===== config.mk =====
export PLATFORM = ihp-sg13g2
export DESIGN_NAME = axil_reg_slave
export DESIGN_NICKNAME = d
export VERILOG_FILES = /design/src/rtl/axil_pkg.sv /design/src/rtl/axil_reg_bank.sv /design/src/rtl/axil_reg_slave.sv
export SDC_FILE = /design/constraint.sdc
export NUM_CORES = 1
export LEC_CHECK = 0
export BUFFER_PORTS_ARGS = -buffer_cell sg13g2_buf_2
export CORE_MARGIN = 20
export CORE_UTILIZATION = 50
export CTS_BUF_LIST = sg13g2_buf_4
export CTS_CLUSTER_SIZE = 7
export DETAILED_ROUTE_END_ITERATION = 10
export MAX_ROUTING_LAYER = Metal4
export PLACE_DENSITY = 0.75
export SYNTH_ARGS = -nofsm -noshare
export SYNTH_HDL_FRONTEND = slang
export SYNTH_SLANG_ARGS = --single-unit

===== constraint.sdc =====
create_clock -name clk -period 1.65 [get_ports clk]
set_input_delay 0.33 -clock clk [delete_from_list [all_inputs] [get_ports clk]]
set_output_delay 0.33 -clock clk [all_outputs]
set_load 0.01 [all_outputs]

===== src/rtl/axil_pkg.sv =====
// -----------------------------------------------------------------------------
// axil_pkg
// Definitions shared by the AXI-Lite register slave and the interconnect
// address decoder.
//   axil_resp_t : AXI response codes (OKAY, EXOKAY, SLVERR, DECERR)
//   wr_state_t  : write channel FSM states (W_IDLE, W_RESP)
//   rd_state_t  : read channel FSM states (R_IDLE, R_DATA)
//   AXIL_DATA_WIDTH : the only supported AXI-Lite data width
// -----------------------------------------------------------------------------
package axil_pkg;

  localparam int AXIL_DATA_WIDTH = 32;
  localparam int AXIL_STRB_WIDTH = AXIL_DATA_WIDTH / 8;

  typedef enum logic [1:0] {
    OKAY   = 2'b00,
    EXOKAY = 2'b01,
    SLVERR = 2'b10,
    DECERR = 2'b11
  } axil_resp_t;

  typedef enum logic {
    W_IDLE = 1'b0,
    W_RESP = 1'b1
  } wr_state_t;

  typedef enum logic {
    R_IDLE = 1'b0,
    R_DATA = 1'b1
  } rd_state_t;

endpackage


===== src/rtl/axil_reg_bank.sv =====
// -----------------------------------------------------------------------------
// axil_reg_bank
// Storage for NUM_REGS 32-bit registers with byte-strobe write merge, a
// combinational read mux and a flattened view of all registers.
// Ports:
//   clk, rst   : clock, synchronous active-high reset (clears all registers)
//   wr_en      : commit wr_data into register wr_idx, byte lanes per wr_strb
//   wr_idx     : register index for the write
//   wr_data    : write data
//   wr_strb    : byte lane enables
//   rd_idx     : register index for the read mux
//   rd_data    : contents of register rd_idx (0 when rd_idx >= NUM_REGS)
//   regs_o     : all registers, reg i at bits [32i+31:32i]
// -----------------------------------------------------------------------------
module axil_reg_bank
  import axil_pkg::*;
#(
  parameter int NUM_REGS = 8,
  parameter int IDX_W    = 10
) (
  input  logic                                clk,
  input  logic                                rst,
  input  logic                                wr_en,
  input  logic [IDX_W-1:0]                    wr_idx,
  input  logic [AXIL_DATA_WIDTH-1:0]          wr_data,
  input  logic [AXIL_STRB_WIDTH-1:0]          wr_strb,
  input  logic [IDX_W-1:0]                    rd_idx,
  output logic [AXIL_DATA_WIDTH-1:0]          rd_data,
  output logic [NUM_REGS*AXIL_DATA_WIDTH-1:0] regs_o
);

  logic [AXIL_DATA_WIDTH-1:0] w_regs [NUM_REGS];

  for (genvar gi = 0; gi < NUM_REGS; gi++) begin : gen_reg
    logic [AXIL_DATA_WIDTH-1:0] r_q;
    logic                       w_sel;

    // Full-width index compare, so an out-of-range index never aliases.
    assign w_sel = wr_en && (wr_idx == IDX_W'(gi));

    always_ff @(posedge clk) begin
      if (rst) begin
        r_q <= '0;
      end else if (w_sel) begin
        for (int b = 0; b < AXIL_STRB_WIDTH; b++) begin
          if (wr_strb[b]) begin
            r_q[8*b +: 8] <= wr_data[8*b +: 8];
          end
        end
      end
    end

    assign w_regs[gi] = r_q;
    assign regs_o[gi*AXIL_DATA_WIDTH +: AXIL_DATA_WIDTH] = r_q;
  end

  // Compare-and-select mux: indices at or beyond NUM_REGS read as zero.
  always_comb begin
    rd_data = '0;
    for (int i = 0; i < NUM_REGS; i++) begin
      if (rd_idx == IDX_W'(i)) begin
        rd_data = w_regs[i];
      end
    end
  end

endmodule


===== src/rtl/axil_reg_slave.sv =====
// -----------------------------------------------------------------------------
// axil_reg_slave
// AXI-Lite responder for one decoded slave window, backed by NUM_REGS 32-bit
// read/write registers. Write (AW/W/B) and read (AR/R) channels run as two
// independent FSMs. All channel outputs are registered.
// Ports:
//   clk, rst                          : clock, synchronous active-high reset
//   s_aw*/s_w*/s_b*                   : AXI-Lite write address/data/response
//   s_ar*/s_r*                        : AXI-Lite read address/data
//   regs_o                            : register contents, reg i at [32i+31:32i]
// Build option:
//   AXIL_REG_SLVERR_EN : when defined, out-of-range accesses answer SLVERR;
//                        otherwise they answer OKAY (writes dropped, reads 0).
// -----------------------------------------------------------------------------
module axil_reg_slave
  import axil_pkg::*;
#(
  parameter int ADDR_WIDTH  = 32,
  parameter int DATA_WIDTH  = 32,   // only 32 is supported
  parameter int NUM_REGS    = 8,    // 1..1024
  parameter int WINDOW_SIZE = 4096  // power of two, >= 4*NUM_REGS
) (
  input  logic                           clk,
  input  logic                           rst,
  input  logic [ADDR_WIDTH-1:0]          s_awaddr,
  input  logic                           s_awvalid,
  output logic                           s_awready,
  input  logic [DATA_WIDTH-1:0]          s_wdata,
  input  logic [DATA_WIDTH/8-1:0]        s_wstrb,
  input  logic                           s_wvalid,
  output logic                           s_wready,
  output logic [1:0]                     s_bresp,
  output logic                           s_bvalid,
  input  logic                           s_bready,
  input  logic [ADDR_WIDTH-1:0]          s_araddr,
  input  logic                           s_arvalid,
  output logic                           s_arready,
  output logic [DATA_WIDTH-1:0]          s_rdata,
  output logic [1:0]                     s_rresp,
  output logic                           s_rvalid,
  input  logic                           s_rready,
  output logic [NUM_REGS*DATA_WIDTH-1:0] regs_o
);

  localparam int OFF_W = $clog2(WINDOW_SIZE);
  localparam int IDX_W = (OFF_W > 2) ? OFF_W - 2 : 1;

  // Address decode: offset within the window, word index, range check.
  logic [IDX_W-1:0] w_aw_idx;
  logic [IDX_W-1:0] w_ar_idx;
  logic             w_ar_in_range;
  logic             w_wr_in_range;
  logic             w_unused;

  assign w_aw_idx = IDX_W'(s_awaddr[OFF_W-1:0] >> 2);
  assign w_ar_idx = IDX_W'(s_araddr[OFF_W-1:0] >> 2);

  // Address bits outside the window offset are ignored by design.
  assign w_unused = ^{s_awaddr, s_araddr};

  // ---------------------------------------------------------------------------
  // Write channel state
  // ---------------------------------------------------------------------------
  wr_state_t        r_wstate, r_wstate_next;
  logic             r_awready, r_awready_next;
  logic             r_wready, r_wready_next;
  logic             r_aw_held, r_aw_held_next;
  logic             r_w_held, r_w_held_next;
  logic [IDX_W-1:0] r_awidx, r_awidx_next;
  logic [DATA_WIDTH-1:0]   r_wdata, r_wdata_next;
  logic [DATA_WIDTH/8-1:0] r_wstrb, r_wstrb_next;
  logic             r_bvalid, r_bvalid_next;
  axil_resp_t       r_bresp, r_bresp_next;
  logic             w_commit;
  axil_resp_t       w_wr_resp;

  assign w_wr_in_range = 32'(r_awidx) < 32'(NUM_REGS);

`ifdef AXIL_REG_SLVERR_EN
  assign w_wr_resp = w_wr_in_range ? OKAY : SLVERR;
`else
  assign w_wr_resp = OKAY;
`endif

  always_comb begin
    r_wstate_next  = r_wstate;
    r_awready_next = r_awready;
    r_wready_next  = r_wready;
    r_aw_held_next = r_aw_held;
    r_w_held_next  = r_w_held;
    r_awidx_next   = r_awidx;
    r_wdata_next   = r_wdata;
    r_wstrb_next   = r_wstrb;
    r_bvalid_next  = r_bvalid;
    r_bresp_next   = r_bresp;
    w_commit       = 1'b0;

    case (r_wstate)
      W_IDLE: begin
        if (r_aw_held && r_w_held) begin
          // Both halves captured: commit this edge and answer next cycle.
          w_commit       = 1'b1;
          r_wstate_next  = W_RESP;
          r_bvalid_next  = 1'b1;
          r_bresp_next   = w_wr_resp;
          r_aw_held_next = 1'b0;
          r_w_held_next  = 1'b0;
        end else begin
          if (!r_aw_held) begin
            if (s_awvalid && r_awready) begin
              r_aw_held_next = 1'b1;
              r_awidx_next   = w_aw_idx;
              r_awready_next = 1'b0;
            end else begin
              // Also covers the first cycle out of reset.
              r_awready_next = 1'b1;
            end
          end
          if (!r_w_held) begin
            if (s_wvalid && r_wready) begin
              r_w_held_next = 1'b1;
              r_wdata_next  = s_wdata;
              r_wstrb_next  = s_wstrb;
              r_wready_next = 1'b0;
            end else begin
              r_wready_next = 1'b1;
            end
          end
        end
      end
      W_RESP: begin
        if (s_bready) begin
          r_wstate_next  = W_IDLE;
          r_bvalid_next  = 1'b0;
          r_awready_next = 1'b1;
          r_wready_next  = 1'b1;
        end
      end
      default: r_wstate_next = W_IDLE;
    endcase
  end

  always_ff @(posedge clk) begin
    if (rst) begin
      r_wstate  <= W_IDLE;
      r_awready <= 1'b0;
      r_wready  <= 1'b0;
      r_aw_held <= 1'b0;
      r_w_held  <= 1'b0;
      r_awidx   <= '0;
      r_wdata   <= '0;
      r_wstrb   <= '0;
      r_bvalid  <= 1'b0;
      r_bresp   <= OKAY;
    end else begin
      r_wstate  <= r_wstate_next;
      r_awready <= r_awready_next;
      r_wready  <= r_wready_next;
      r_aw_held <= r_aw_held_next;
      r_w_held  <= r_w_held_next;
      r_awidx   <= r_awidx_next;
      r_wdata   <= r_wdata_next;
      r_wstrb   <= r_wstrb_next;
      r_bvalid  <= r_bvalid_next;
      r_bresp   <= r_bresp_next;
    end
  end

  // ---------------------------------------------------------------------------
  // Read channel state
  // ---------------------------------------------------------------------------
  rd_state_t             r_rstate, r_rstate_next;
  logic                  r_arready, r_arready_next;
  logic                  r_rvalid, r_rvalid_next;
  logic [DATA_WIDTH-1:0] r_rdata, r_rdata_next;
  axil_resp_t            r_rresp, r_rresp_next;
  logic [DATA_WIDTH-1:0] w_bank_rdata;
  axil_resp_t            w_rd_resp;

  assign w_ar_in_range = 32'(w_ar_idx) < 32'(NUM_REGS);

`ifdef AXIL_REG_SLVERR_EN
  assign w_rd_resp = w_ar_in_range ? OKAY : SLVERR;
`else
  assign w_rd_resp = OKAY;
`endif

  always_comb begin
    r_rstate_next  = r_rstate;
    r_arready_next = r_arready;
    r_rvalid_next  = r_rvalid;
    r_rdata_next   = r_rdata;
    r_rresp_next   = r_rresp;

    case (r_rstate)
      R_IDLE: begin
        if (s_arvalid && r_arready) begin
          // Bank contents sampled before any write committing on this edge.
          r_rstate_next  = R_DATA;
          r_arready_next = 1'b0;
          r_rvalid_next  = 1'b1;
          r_rdata_next   = w_ar_in_range ? w_bank_rdata : '0;
          r_rresp_next   = w_rd_resp;
        end else begin
          r_arready_next = 1'b1;
        end
      end
      R_DATA: begin
        if (s_rready) begin
          r_rstate_next  = R_IDLE;
          r_rvalid_next  = 1'b0;
          r_arready_next = 1'b1;
        end
      end
      default: r_rstate_next = R_IDLE;
    endcase
  end

  always_ff @(posedge clk) begin
    if (rst) begin
      r_rstate  <= R_IDLE;
      r_arready <= 1'b0;
      r_rvalid  <= 1'b0;
      r_rdata   <= '0;
      r_rresp   <= OKAY;
    end else begin
      r_rstate  <= r_rstate_next;
      r_arready <= r_arready_next;
      r_rvalid  <= r_rvalid_next;
      r_rdata   <= r_rdata_next;
      r_rresp   <= r_rresp_next;
    end
  end

  // ---------------------------------------------------------------------------
  // Register storage
  // ---------------------------------------------------------------------------
  axil_reg_bank #(
    .NUM_REGS (NUM_REGS),
    .IDX_W    (IDX_W)
  ) u_bank (
    .clk     (clk),
    .rst     (rst),
    .wr_en   (w_commit && w_wr_in_range),
    .wr_idx  (r_awidx),
    .wr_data (r_wdata),
    .wr_strb (r_wstrb),
    .rd_idx  (w_ar_idx),
    .rd_data (w_bank_rdata),
    .regs_o  (regs_o)
  );

  assign s_awready = r_awready;
  assign s_wready  = r_wready;
  assign s_bvalid  = r_bvalid;
  assign s_bresp   = r_bresp;
  assign s_arready = r_arready;
  assign s_rvalid  = r_rvalid;
  assign s_rdata   = r_rdata;
  assign s_rresp   = r_rresp;

endmodule


After elaboration in Yosys (flattened, before gate mapping)

Cells that the tools add are included.

Add/subtract/negate cells: 0
$mul: 0
Div/mod/pow operators: 0
$lt $le $gt $ge: 2
Eq/ne operators: 21
Shifts and indexed selects: 0
Mux-type cells: 40
Bitwise operators: 5
Reductions and logical operators: 54

Operators by type and width:

| kind                                                  | number |
|---|---|
| two-way mux 32 bit                                    | 9 |
| equality test 10 x 3 -> 1 bit (second input constant) | 8 |
| AND reduction 2 bit                                   | 35 |
| equality test 10 x 2 -> 1 bit (second input constant) | 4 |
| two-way mux 1 bit                                     | 24 |
| equality test 10 x 1 -> 1 bit (second input constant) | 2 |
| zero test 10 bit                                      | 2 |
| < comparator 10 x 4 -> 1 bit (second input constant)  | 2 |
| inequality test 2 bit (second input constant)         | 7 |
| one-hot mux 1 bit (2 select lines)                    | 7 |
| logical AND 1 bit                                     | 13 |
| AND reduction 4 bit                                   | 2 |
| AND reduction 3 bit                                   | 2 |
| inverter 1 bit                                        | 5 |

Flip-flop bits (word level): 343
Latch bits: 0
RAM bits: 0
ROM bits: 0
Bits of input ports: 107
Output and inout bits: 297
Memories kept: 0

Depth between registers and ports, before layout

Gate-level depths: netlist (run 1).

Word-level depth: 10
Mapped depth: 9
Mapped depth without buffers: 5

By module

Synthesis (run 1) repeated with hierarchy kept, for this count alone.

Cell total of the unflattened synthesis: 1689
Area, all modules: 32570.9 sq um

By module, submodules not included:

| module         | instances | cells each | area an instance (sq um) |
|---|---|---|---|
| axil_reg_bank  | 1         | 1274       | 25253.5 |
| axil_reg_slave | 1         | 415        | 7317.4 |

Least setup slack after synthesis (run 1)

No wires, ideal clock.

Kind: input to register
Start: input s_araddr[3]
End: register r_rdata[7] (netlist: s_rdata[7])
Arrival: 1167 ps
Path slack: 356 ps
Stages on the path: 6
Path through: buf_1 -> buf_2 -> buf_2 -> mux2_1 -> a221oi_1 -> a21oi_1

Longest elaborated chain between the ends: 10

Ends and longest elaborated chain:

| element                          | line                  | source |
|---|---|---|
| start: declaration               | axil_reg_slave.sv:35  | `input logic [ADDR_WIDTH-1:0] s_araddr,` |
| zero test 10 bit                 | axil_reg_bank.sv:61   | `if (rd_idx == IDX_W'(i)) begin` |
| two-way mux 32 bit (8 in series) | axil_reg_bank.sv:61   |  |
| two-way mux 32 bit (*)           | axil_reg_slave.sv:202 | `r_rdata_next = w_ar_in_range ? w_bank_rdata : '0;` |
| end signal: assignment           | axil_reg_slave.sv:230 | `r_rdata <= r_rdata_next;` |
| end: declaration                 | axil_reg_slave.sv:175 | `logic [DATA_WIDTH-1:0] r_rdata, r_rdata_next;` |

Mark *: on every way between the ends. The rest lies on a longest branch, timed or not.
A chain may end at the register's enable or synchronous reset.

Worst setup path after layout (run 1)

Start: register r_awidx[5]
End: register u_bank.gen_reg[6].r_q[11]

Longest elaborated chain between the ends: 4

Ends and longest elaborated chain:

| element                           | line                  | source |
|---|---|---|
| start: declaration                | axil_reg_slave.sv:69  | `logic [IDX_W-1:0] r_awidx, r_awidx_next;` |
| start signal: assignment          | axil_reg_slave.sv:161 | `r_awidx <= r_awidx_next;` |
| < comparator 10 x 4 -> 1 bit      | axil_reg_slave.sv:77  | `assign w_wr_in_range = 32'(r_awidx) < 32'(NUM_REGS);` |
| logical AND 1 bit                 | axil_reg_slave.sv:244 | `.wr_en (w_commit && w_wr_in_range),` |
| logical AND 1 bit (*)             | axil_reg_bank.sv:39   | `assign w_sel = wr_en && (wr_idx == IDX_W'(gi));` |
| AND reduction 2 bit (no line) (*) | -                     |  |
| end signal: indexed assignment    | axil_reg_bank.sv:47   | `r_q[8*b +: 8] <= wr_data[8*b +: 8];` |
| end: declaration                  | axil_reg_bank.sv:35   | `logic [AXIL_DATA_WIDTH-1:0] r_q;` |

Marks and branches as above.

==> results of run 1 <==
[cells in the mapped netlist]
cell type | instances | share of area [%]
mux2_1 | 45 | 2.5
nand2_2 | 108 | 3.6
o21ai_1 | 64 | 1.8
mux4_1 | 19 | 2.2
nor4_2 | 5 | 0.34
buf_4 | 10 | 0.45
dfrbpq_1 | 343 | 52
tiehi | 1 | 0.023
and4_1 | 3 | 0.14
a21oi_2 | 96 | 4.3
buf_8 | 20 | 1.5
nor4_1 | 3 | 0.10
inv_1 | 20 | 0.34
nor3_2 | 6 | 0.30
or4_1 | 2 | 0.090
buf_1 | 97 | 2.2
nand3_1 | 32 | 0.90
and3_1 | 10 | 0.39
tielo | 1 | 0.023
a21oi_1 | 264 | 7.4
nand4_1 | 6 | 0.20
nand3b_1 | 3 | 0.12
or2_1 | 1 | 0.028
and2_1 | 32 | 0.90
nand2b_1 | 49 | 1.4
buf_2 | 67 | 1.9
nand2_1 | 508 | 11
nor2b_1 | 19 | 0.53
a221oi_1 | 16 | 0.72
or3_1 | 3 | 0.12
nor2_1 | 18 | 0.41
a22oi_1 | 32 | 1.1
nor3_1 | 13 | 0.37
[metal layers]
| layer | GRT usage, % | wire [µm] | up-vias |
|---|---|---|---|
| Metal1 | - | - | 8119 |
| Metal2 | 32.5 | 45000 | 7675 |
| Metal3 | 22.0 | 41900 | 680 |
| Metal4 | 0.977 | 5560 | 0 |
| Metal5 | - | 0 | - |
[flip-flops by register name, indices dropped and copies added (netlist names)]
name            count
s_arready           1
s_bvalid            1
r_rstate            1
r_wstrb             4
r_aw_held           1
u_bank.gen.r_q    256
r_w_held            1
r_wstate            1
r_awidx            10
s_awready           1
s_wready            1
r_wdata            32
s_rdata            32
s_rvalid            1
[worst register-to-register path: stages, from the launching register on]
cell and delay, ns:
dfrbpq_1 0.18, or4_1 0.31, nor4_2 0.16, buf_2 0.20
and3_1 0.35, nand2_1 0.12, a21oi_1 0.09
[through the flow]
stage	cells	util (%)	cell area, µm²
after floorplan	2261	-	34700
after global placement	2685	60.6	38300
after detailed placement	2685	60.6	38300
after CTS	2791	62.7	39600
after global routing	2804	63.0	39900
final	2804	63.0	39900
[final timing paths]
check / to
worst max register to register: u_bank.gen_reg[6].r_q[11]
worst min register to register: r_wdata[18]
worst max-delay path: u_bank.gen_reg[6].r_q[11]
worst min-delay path: r_awidx[9]
[final cells by class]
class,count,area (µm²),area share (%)
clock buffer,81,1180,2.95
clock inverter,25,158,0.396
inverter,20,109,0.273
multi-input combinational,1357,13400,33.6
sequential,343,16800,42.2
tie,347,2520,6.32
timing repair buffer,631,5700,14.3
[power by group through the flow]
stage | sequential, mW | combinational, mW | clock (mW)
2_1_floorplan | 11.6 | 0.547 | 0
3_3_place_gp | 11.6 | 0.870 | 0
3_5_place_dp | 11.6 | 0.885 | 0
4_1_cts | 11.4 | 0.888 | 4.01
5_1_grt | 11.4 | 1.01 | 4.37
6_report | 11.4 | 0.927 | 4.04
[logic make-up after synthesis]
| kind of cell | after synthesis | synth area share [%] |
|---|---|---|
| flip-flops | 343 | 52.1 |
| other | 2 | 0.0450 |
| AND/OR/NAND/NOR | 821 | 21.4 |
| buffers and inverters | 214 | 6.32 |
| multiplexers | 64 | 4.78 |
| AO/OA/AOI/OAI | 472 | 15.3 |
[timing repair]
| action | CTS | global route |
|---|---|---|
| hold buffers | 0 | 12 |
| resized for setup | 0 | 4 |
| setup endpoints to repair | 0 | 134 |
| setup buffers | 0 | 1 |
| endpoints found under the hold margin | 0 | 12 |
==> key figures, run 1 <==
Floorplan
  – Die Area: 86400 µm²
  – Die width: 294 µm
  – # Taps: 0
  – Cell Rows: 66
  – I/O Pins: 404
  – Starting density of the core: 51.0%
  – Core area: 63200 µm²
  – Die Height: 294 µm

Clock tree
  – CTS tree: built
  – CTS root buf: buf_4
  – Worst skew pair latency: 0.45 ns
  – Cts bufs inserted: 79
  – Clock Sinks: 343
  – H-tree depth: 4
  – Max clock buf depth: 3
  – Clock Pin Slew Worst Setup and Hold Paths: 0.05 ns

STA
  – Max-fanout violation count: 1
  – Tightest Pin Transition: 0.387 ns
  – Count of final hold-check violations: 0
  – Max Fclk: 647 MHz
  – Setup TNS: 0 ns
  – Hold_ws: 0.0519 ns
  – Tmin final: 1.55 ns
  – Clk_skew: 0.0230 ns
  – Final Max Tran Viols: 0
  – RSZ-0062 raised after global routing: no
  – Setup ws final: 0.104 ns
  – Setup violators final: 0
  – Final period utilization: 93.7%
  – Max_slew headroom: 84.6%

Setup path
  – Flop-to-flop setup slack: 0.10 ns
  – Startpoint type of the worst setup path: register
  – Max stage delay on crit path: 0.35 ns
  – Crit Path Max Fanout: 8
  – Slowest stage cell, crit path: and3_1
  – CP endpoint kind: register
  – Crit path depth: 6
  – Worst endpoint required time: 1.97 ns
  – CP bufs+invs: 1
  – Reg2Reg Depth: 6
  – CP Data Arrival Time: 1.86 ns
  – FF-to-FF Start: r_awidx[5]
  – Top Family by Delay on Critical Path: simple AND/OR/NAND/NOR gates
  – Setup crit start: r_awidx[5]
  – Setup CP Type: register to register
  – Critical path cell sequence: or4_1, nor4_2, buf_2, and3_1, nand2_1, a21oi_1

Power
  – Peak supply drop: 18.1 mV
  – Sw Ratio: 17.4%
  – Psw: 2.86 mW
  – Internal Pwr Total: 13.5 mW
  – Sequential power share: 69.7%
  – Clock Power Share: 24.7%
  – LEAKAGE: 1640 nW
  – Total power: 16.4 mW
  – Comb pwr share: 5.7%
  – Power per cell area: 412 nW/µm²

Logic synthesis
  – Post-synthesis area per instance: 16.8 µm²
  – Synthesized netlist cell count: 1916
  – Yosys reg bits: 343
  – Netlist cell types: 33
  – Sequential area share after synthesis: 52.1%
  – Yosys warnings: 1
  – Mapped Area: 32200 µm²

Placed design
  – Final Wtd Congestion: 0.698
  – Hpwl dp: 73.4 mm
  – Post-Place Worst Slack: 0.00413 ns
  – # port buffers: 355

Detailed routing
  – Final WL: 92.5 mm
  – # DRC: 0
  – Post-route antenna net violation count: 0
  – DRT iter0 DRCs: 1297
  – DRT Pass-1 Iters: 5
  – Routed via count: 16500
  – Vias/cell: 5.88
  – DR WL/cell: 33.0 µm

GRT
  – Antenna violations before repair: 0
  – Largest net degree at the start of global routing: 17
  – Vias in the first global route: 16500
  – Total Routing Usage GR: 18.8%
  – First-pass GRT wire length: 131 mm
  – GRT overflow: 0

Cells and area
  – Layout net count: 2886
  – Share of cells above drive strength 1: 26.3%
  – Most frequent cells in the layout: 508 x nand2_1, 408 x buf_2, 343 x dfrbpq_1, 343 x tiehi, 264 x a21oi_1
  – Most common cell after layout, fill and taps aside: nand2_1
  – FILL cells: 3362
  – Ant diodes: 0
  – Area Growth Syn to Fin: 23.6%

Min path
  – Min-Delay Path Depth: 3
  – Min-delay src: s_awaddr[11]
  – Type of the worst min-delay path: input port to register

Run
  – Maxcap violations: 0

Status
  – Failing checks: max-fanout violations
  – Status: finished with violations
No activity file was read; power rests on OpenSTA's default activity.
==> run 2: changes to the inputs <==
--- a/config.mk
+++ b/config.mk
@@ -6,6 +6,7 @@
 export NUM_CORES = 1
 export LEC_CHECK = 0
 export BUFFER_PORTS_ARGS = -buffer_cell sg13g2_buf_2
+export CORE_ASPECT_RATIO = 1.2
 export CORE_MARGIN = 20
 export CORE_UTILIZATION = 50
 export CTS_BUF_LIST = sg13g2_buf_4
==> run 2 against run 1 <==
  * The flow still finishes with violations (max-fanout violations)
  * Fmax is 0.70% lower
  * Worst hold slack worse by 0.0091 ns
  * Utilization is 0.29 points higher
  * Die area hardly changed
  * Combinational power is 0.4% higher
  * Via count is 0.94% higher
  * Non-clock buffer count is 5 lower
  * Sequential power hardly changed
  * Clock power is 1% lower
  * Cell area hardly changed
  * Worst setup slack worse by 0.011 ns
  * Sequential share of layout area hardly changed
==> key figures, run 2 (synthesis results as in run 1) <==
STA
  – Count of final hold-check violations: 0 (unchanged)
  – Max_slew headroom: 84.6% (about the same)
  – Max-fanout violation count: 1 (unchanged)
  – Hold_ws: 0.0428 ns (was 0.0519 ns)
  – Final Max Tran Viols: 0 (unchanged)
  – Setup TNS: 0 ns (unchanged)
  – Setup violators final: 0 (unchanged)
  – Final period utilization: 94.4% (was 93.7%)
  – Tmin final: 1.56 ns (was 1.55 ns)
  – Max Fclk: 642 MHz (was 647 MHz)
  – Clk_skew: 0.0198 ns (was 0.0230 ns)
  – Tightest Pin Transition: 0.386 ns (was 0.387 ns)

Detailed routing
  – Routed length on Metal2: 45.1 mm (was 45.0 mm)
  – WL Metal3: 40.8 mm (was 41.9 mm)
  – # DRC: 0 (unchanged)
  – Post-route antenna net violation count: 0 (unchanged)
  – Vias/cell: 5.94 (was 5.88)
  – DRT iter0 DRCs: 1299 (was 1297)
  – Final WL: 92.7 mm (was 92.5 mm)
  – Routed via count: 16600 (was 16500)
  – DR WL/cell: 33.1 µm (was 33.0 µm)
  – Routed wl Metal4: 6.78 mm (was 5.56 mm)
  – DRT Pass-1 Iters: 5 (unchanged)

Power
  – Peak supply drop: 16.4 mV (was 18.1 mV)
  – LEAKAGE: 1610 nW (was 1640 nW)
  – Power per cell area: 410 nW/µm² (was 412 nW/µm²)
  – Total power: 16.3 mW (was 16.4 mW)

GRT
  – Largest net degree at the start of global routing: 17 (unchanged)
  – Grt Metal2 use: 33.3% (was 32.5%)
  – Antenna violations before repair: 0 (unchanged)
  – First-pass GRT wire length: 132 mm (was 131 mm)
  – Vias in the first global route: 16300 (was 16500)
  – Metal4 Use GR: 1.25% (was 0.977%)
  – Total Routing Usage GR: 18.7% (was 18.8%)
  – Grt peak-use layer: Metal2 (unchanged)
  – Global-route Metal3 utilization: 21.1% (was 22.0%)
  – GRT overflow: 0 (unchanged)

Cells and area
  – Area Growth Syn to Fin: 23.7% (was 23.6%)
  – Design Area, Final: 39900 µm² (about the same)
  – Layout Utilization: 63.3% (was 63.0%)
  – Max reg flops: 256 (unchanged)
  – Layout net count: 2879 (was 2886)
  – Most common cell after layout, fill and taps aside: nand2_1 (unchanged)
  – Most frequent cells in the layout: 508 x nand2_1, 411 x buf_2, 343 x dfrbpq_1, 343 x tiehi, 264 x a21oi_1 (was 508 x nand2_1, 408 x buf_2, 343 x dfrbpq_1, 343 x tiehi, 264 x a21oi_1)
  – Ant diodes: 0 (unchanged)
  – Share of cells above drive strength 1: 26.7% (was 26.3%)
  – Top reg by flops: u_bank.gen.r_q (unchanged)

Placed design
  – # port buffers: 355 (unchanged)
  – Post-place instance area: 38300 µm² (about the same)
  – Final Wtd Congestion: 0.682 (was 0.698)
  – Hpwl dp: 73.0 mm (was 73.4 mm)

Clock tree
  – Clock Sinks: 343 (unchanged)
  – CTS tree: built (unchanged)
  – CTS root buf: buf_4 (unchanged)
  – Worst skew pair latency: 0.46 ns (was 0.45 ns)
  – Clock Pin Slew Worst Setup and Hold Paths: 0.05 ns (about the same)
  – Max clock buf depth: 3 (unchanged)
  – Cts bufs inserted: 77 (was 79)
  – H-tree depth: 4 (unchanged)

Run
  – Maxcap violations: 0 (unchanged)

Status
  – Status: finished with violations (unchanged)
  – Failing checks: max-fanout violations (unchanged)

Floorplan
  – Die Height: 318 µm (was 294 µm)
  – Die width: 272 µm (was 294 µm)
  – Core area: 63000 µm² (was 63200 µm²)
  – Cell Rows: 72 (was 66)
  – I/O Pins: 404 (unchanged)
  – Starting density of the core: 51.2% (was 51.0%)
  – Die Area: 86500 µm² (was 86400 µm²)
  – # Taps: 0 (unchanged)

Setup path
  – CP Data Arrival Time: 1.88 ns (was 1.86 ns)
  – Startpoint type of the worst setup path: register (unchanged)
  – Setup CP Type: register to register (unchanged)
  – Worst endpoint required time: 1.97 ns (about the same)
  – Crit Path Max Fanout: 8 (unchanged)
  – CP endpoint kind: register (unchanged)

Min path
  – Type of the worst min-delay path: input port to register (unchanged)
[run 2: cell types whose count changed in the layout (fill, tap and decap cells not counted), moves of 2 or more]
cell,previous run,this run
buf_1,189,174
buf_4,91,97
inv_1,35,41
and3_1,9,6
and3_2,1,4
buf_2,408,411
inv_2,9,6
and2_1,32,30
and2_2,0,2
[run 2: cell type report]
class,instances,area (µm²)
repair buffers,626,5720
tie cells,347,2520
inverters,20,109
multi-input cells,1357,13400
flip-flops and latches,343,16800
clock inverters,27,158
clock buffers,81,1180
fillers,3397,23100
[run 2: routing by layer]
metal | part of all wire, % | up-vias
Metal1 | - | 8096
Metal2 | 49 | 7836
Metal3 | 44 | 697
Metal4 | 7.3 | 0
Metal5 | 0 | -
[run 2: report_power, final]
part	internal (mW)	total, mW	switching, mW
Combinational	0.320	0.931	0.611
Clock	1.86	3.98	2.13
Sequential	11.4	11.4	0.0600
[run 2: worst paths after layout]
check / depth (start not counted) / start / slack (ns) / end
min reg2reg: 2 / r_wdata[4] / 0.30 / u_bank.gen_reg[0].r_q[4]
min: 2 / s_rready / 0.04 / s_rvalid
max: 8 / r_awidx[4] / 0.09 / u_bank.gen_reg[2].r_q[16]
max reg2reg: 8 / r_awidx[4] / 0.09 / u_bank.gen_reg[2].r_q[16]
[run 2: timing repair]
action | in CTS | in global routing
endpoints found under the hold margin | 0 | 13
pin swaps | 0 | 3
setup buffers | 0 | 4
gates resized for setup | 1 | 11
setup endpoints to repair | 1 | 140
hold buffers | 0 | 13
[run 2: critical path, stage by stage, from the launching register on]
cell	delay [ns]
dfrbpq_1	0.18
or4_1	0.28
or4_1	0.22
buf_2	0.15
nor3_2	0.15
buf_8	0.12
buf_2	0.15
nand2_1	0.08
a21oi_1	0.09
[run 2: metrics by stage]
stage,setup WS [ns],cells
floorplan,0.356,2261
CTS,0.0139,2784
finish,0.0928,2801
global route,-0.0134,2801
detailed placement,-0.00930,2676
global placement,0.00167,2676
==> run 3: changes to the inputs <==
--- a/config.mk
+++ b/config.mk
@@ -6,14 +6,16 @@
 export NUM_CORES = 1
 export LEC_CHECK = 0
 export BUFFER_PORTS_ARGS = -buffer_cell sg13g2_buf_2
+export CELL_PAD_IN_SITES_DETAIL_PLACEMENT = 1
+export CELL_PAD_IN_SITES_GLOBAL_PLACEMENT = 1
 export CORE_ASPECT_RATIO = 1.2
 export CORE_MARGIN = 20
-export CORE_UTILIZATION = 50
+export CORE_UTILIZATION = 45
 export CTS_BUF_LIST = sg13g2_buf_4
 export CTS_CLUSTER_SIZE = 7
 export DETAILED_ROUTE_END_ITERATION = 10
 export MAX_ROUTING_LAYER = Metal4
-export PLACE_DENSITY = 0.75
+export PLACE_DENSITY_LB_ADDON = 0.1
 export SYNTH_ARGS = -nofsm -noshare
 export SYNTH_HDL_FRONTEND = slang
 export SYNTH_SLANG_ARGS = --single-unit
==> run 3 against run 2 <==
  * The run still ends with max-fanout violations unresolved
  * Cell area is essentially flat
  * Critical endpoint is now u_bank.gen_reg[5].r_q[31]
  * Sequential power is essentially flat
  * Non-clock buffer count grew 9
  * Final cell count grew 0.46%
  * Largest cell class unchanged
  * Largest power group unchanged
  * Critical path depth is the same
  * Register-to-register slack is essentially flat
  * Via count shrank 2.1%
==> key figures, run 3 (synthesis results as in run 1) <==
STA
  – Tightest Pin Transition: 0.348 ns (was 0.386 ns)
  – Count of final hold-check violations: 0 (unchanged)
  – RSZ-0062 raised after global routing: no
  – Tmin final: 1.55 ns (was 1.56 ns)
  – Setup ws final: 0.0990 ns (was 0.0928 ns)
  – Max Fclk: 645 MHz (was 642 MHz)
  – Clk_skew: 0.0225 ns (was 0.0198 ns)
  – Setup violators final: 0 (unchanged)
  – Max-fanout violation count: 1 (unchanged)
  – Max_slew headroom: 86.1% (was 84.6%)
  – Final period utilization: 94.0% (was 94.4%)
  – Final Max Tran Viols: 0 (unchanged)

Setup path
  – Startpoint type of the worst setup path: register (unchanged)
  – Reg2Reg Depth: 8 (unchanged)
  – Crit Path Max Fanout: 8 (unchanged)
  – CP endpoint kind: register (unchanged)
  – FF-to-FF Start: r_awidx[4] (unchanged)
  – CP Data Arrival Time: 1.85 ns (was 1.88 ns)
  – Flop-to-flop setup slack: 0.1 ns (was 0.09 ns)
  – FF-to-FF End: u_bank.gen_reg[5].r_q[31] (was u_bank.gen_reg[2].r_q[16])
  – Worst endpoint required time: 1.95 ns (was 1.97 ns)
  – Setup CP Type: register to register (unchanged)

Floorplan
  – Cell Rows: 76 (was 72)
  – # Taps: 0 (unchanged)
  – Die Height: 333 µm (was 318 µm)
  – I/O Pins: 404 (unchanged)
  – Starting density of the core: 46.0% (was 51.2%)
  – Die Area: 94800 µm² (was 86500 µm²)
  – Die width: 284 µm (was 272 µm)
  – Core area: 70100 µm² (was 63000 µm²)

Detailed routing
  – Routed via count: 16300 (was 16600)
  – Final WL: 99.0 mm (was 92.7 mm)
  – Post-route antenna net violation count: 0 (unchanged)
  – Vias/cell: 5.79 (was 5.94)
  – DRT iter0 DRCs: 873 (was 1299)
  – DRT Pass-1 Iters: 4 (was 5)
  – DR WL/cell: 35.2 µm (was 33.1 µm)
  – # DRC: 0 (unchanged)

Cells and area
  – FILL cells: 4835 (was 3397)
  – Share of cells above drive strength 1: 26.5% (was 26.7%)
  – Max reg flops: 256 (unchanged)
  – Most common cell after layout, fill and taps aside: nand2_1 (unchanged)
  – Multi-input gate area: 13400 µm² (about the same)
  – Layout Utilization: 56.9% (was 63.3%)
  – Ant diodes: 0 (unchanged)
  – Storage element area: 16800 µm² (about the same)
  – Top reg by flops: u_bank.gen.r_q (unchanged)
  – Design Area, Final: 39900 µm² (about the same)
  – Layout net count: 2889 (was 2879)
  – Area Growth Syn to Fin: 23.7% (about the same)
  – Most frequent cells in the layout: 508 x nand2_1, 412 x buf_2, 343 x tiehi (was 508 x nand2_1, 411 x buf_2, 343 x dfrbpq_1, 343 x tiehi, 264 x a21oi_1)

Clock tree
  – H-tree depth: 4 (unchanged)
  – CTS root buf: buf_4 (unchanged)
  – Cts bufs inserted: 78 (was 77)
  – Clock Sinks: 343 (unchanged)
  – Max clock buf depth: 3 (unchanged)
  – CTS tree: built (unchanged)
  – Clock Pin Slew Worst Setup and Hold Paths: 0.04 ns (was 0.05 ns)
  – Worst skew pair latency: 0.45 ns (was 0.46 ns)

GRT
  – Metal4 Use GR: 1.17% (was 1.25%)
  – GRT overflow: 0 (unchanged)
  – Antenna violations before repair: 0 (unchanged)
  – Vias in the first global route: 17100 (was 16300)
  – Largest net degree at the start of global routing: 17 (unchanged)
  – Global-route Metal3 utilization: 20.6% (was 21.1%)
  – Grt peak-use layer: Metal2 (unchanged)
  – First-pass GRT wire length: 142 mm (was 132 mm)
  – Grt Metal2 use: 33.4% (was 33.3%)
  – Total Routing Usage GR: 18.5% (was 18.7%)

Run
  – Maxcap violations: 0 (unchanged)

Power
  – Peak supply drop: 18.2 mV (was 16.4 mV)
  – LEAKAGE: 1780 nW (was 1610 nW)
  – Power per cell area: 411 nW/µm² (was 410 nW/µm²)

Status
  – Failing checks: max-fanout violations (unchanged)
  – Status: finished with violations (unchanged)

Min path
  – Type of the worst min-delay path: input port to register (unchanged)
  – Min-delay src: s_wdata[2] (was s_rready)
  – Hold Path Sink: r_wdata[2] (was s_rvalid)
  – Min-Delay Path Depth: 3 (was 2)

Placed design
  – Hpwl dp: 79.9 mm (was 73.0 mm)
  – Post-Place Worst Slack: -0.0645 ns (was -0.00930 ns)
  – Final Wtd Congestion: 0.678 (was 0.682)
  – # port buffers: 355 (unchanged)
  – Post-place instance area: 38400 µm² (was 38300 µm²)
-- run 3: cell count changes in the layout (fill, tap and decap cells not counted), sizes merged --
cell | previous run | this run
dlygate4sd3 | 13 | 3
buf | 694 | 713
inv | 47 | 51
-- run 3: area by class of cell --
type	instances	area share [%]
tie cells	347	6.32
clock buffers	81	2.95
inverters	20	0.273
repair buffers	635	14.3
flip-flops and latches	343	42.1
multi-input cells	1357	33.6
clock inverters	31	0.450
-- run 3: worst max path at each step --
stage / startpoint / end / slack, ns / cells after the start
floorplan: s_araddr[3] / s_rdata[7] / 0.36 / 6
global route: r_awidx[4] / u_bank.gen_reg[7].r_q[0] / 0.002 / 7
global placement: s_araddr[9] / s_rdata[15] / -0.03 / 7
CTS: r_aw_held / u_bank.gen_reg[5].r_q[9] / 0.008 / 7
detailed placement: s_araddr[9] / s_rdata[15] / -0.06 / 7
finish: r_awidx[4] / u_bank.gen_reg[5].r_q[31] / 0.1 / 8
-- run 3: worst max-delay path: stages, from the launching register on --
cell and delay (ns):
dfrbpq_1 0.18, or4_1 0.22, buf_1 0.14, nor4_2 0.17, buf_2 0.20, nor2b_1 0.14, buf_2 0.17, nand2_1 0.10
a21oi_1 0.09
-- run 3: power breakdown --
| part | switching [mW] | internal, mW |
|---|---|---|
| sequential | 0.0666 | 11.4 |
| clock | 2.16 | 1.87 |
| combinational | 0.622 | 0.312 |
| total | 2.85 | 13.5 |
-- run 3: through the flow --
stage	total power, mW	std cells	hold WS (ns)	TNS, ns
6_report	16.4	2814	0.0532	0
5_1_grt	16.8	2814	0.00393	0
4_1_cts	16.4	2809	0.0207	0
3_5_place_dp	12.5	2697	0.287	-0.101
3_3_place_gp	12.5	2697	0.283	-0.0329
2_1_floorplan	12.1	2261	0.276	0
-- run 3: timing repair --
action / in CTS / in global routing
resized for setup: 0 / 9
hold buffers: 0 / 3
setup buffers: 0 / 2
hold endpoints to repair: 0 / 3
endpoints found under the setup margin: 0 / 140
-- run 3: metal layers --
| layer | vias to the layer above | wire length [µm] |
|---|---|---|
| Metal1 | 8131 | - |
| Metal2 | 7696 | 51500 |
| Metal3 | 454 | 42500 |
| Metal4 | 0 | 4960 |
| Metal5 | - | 0 |
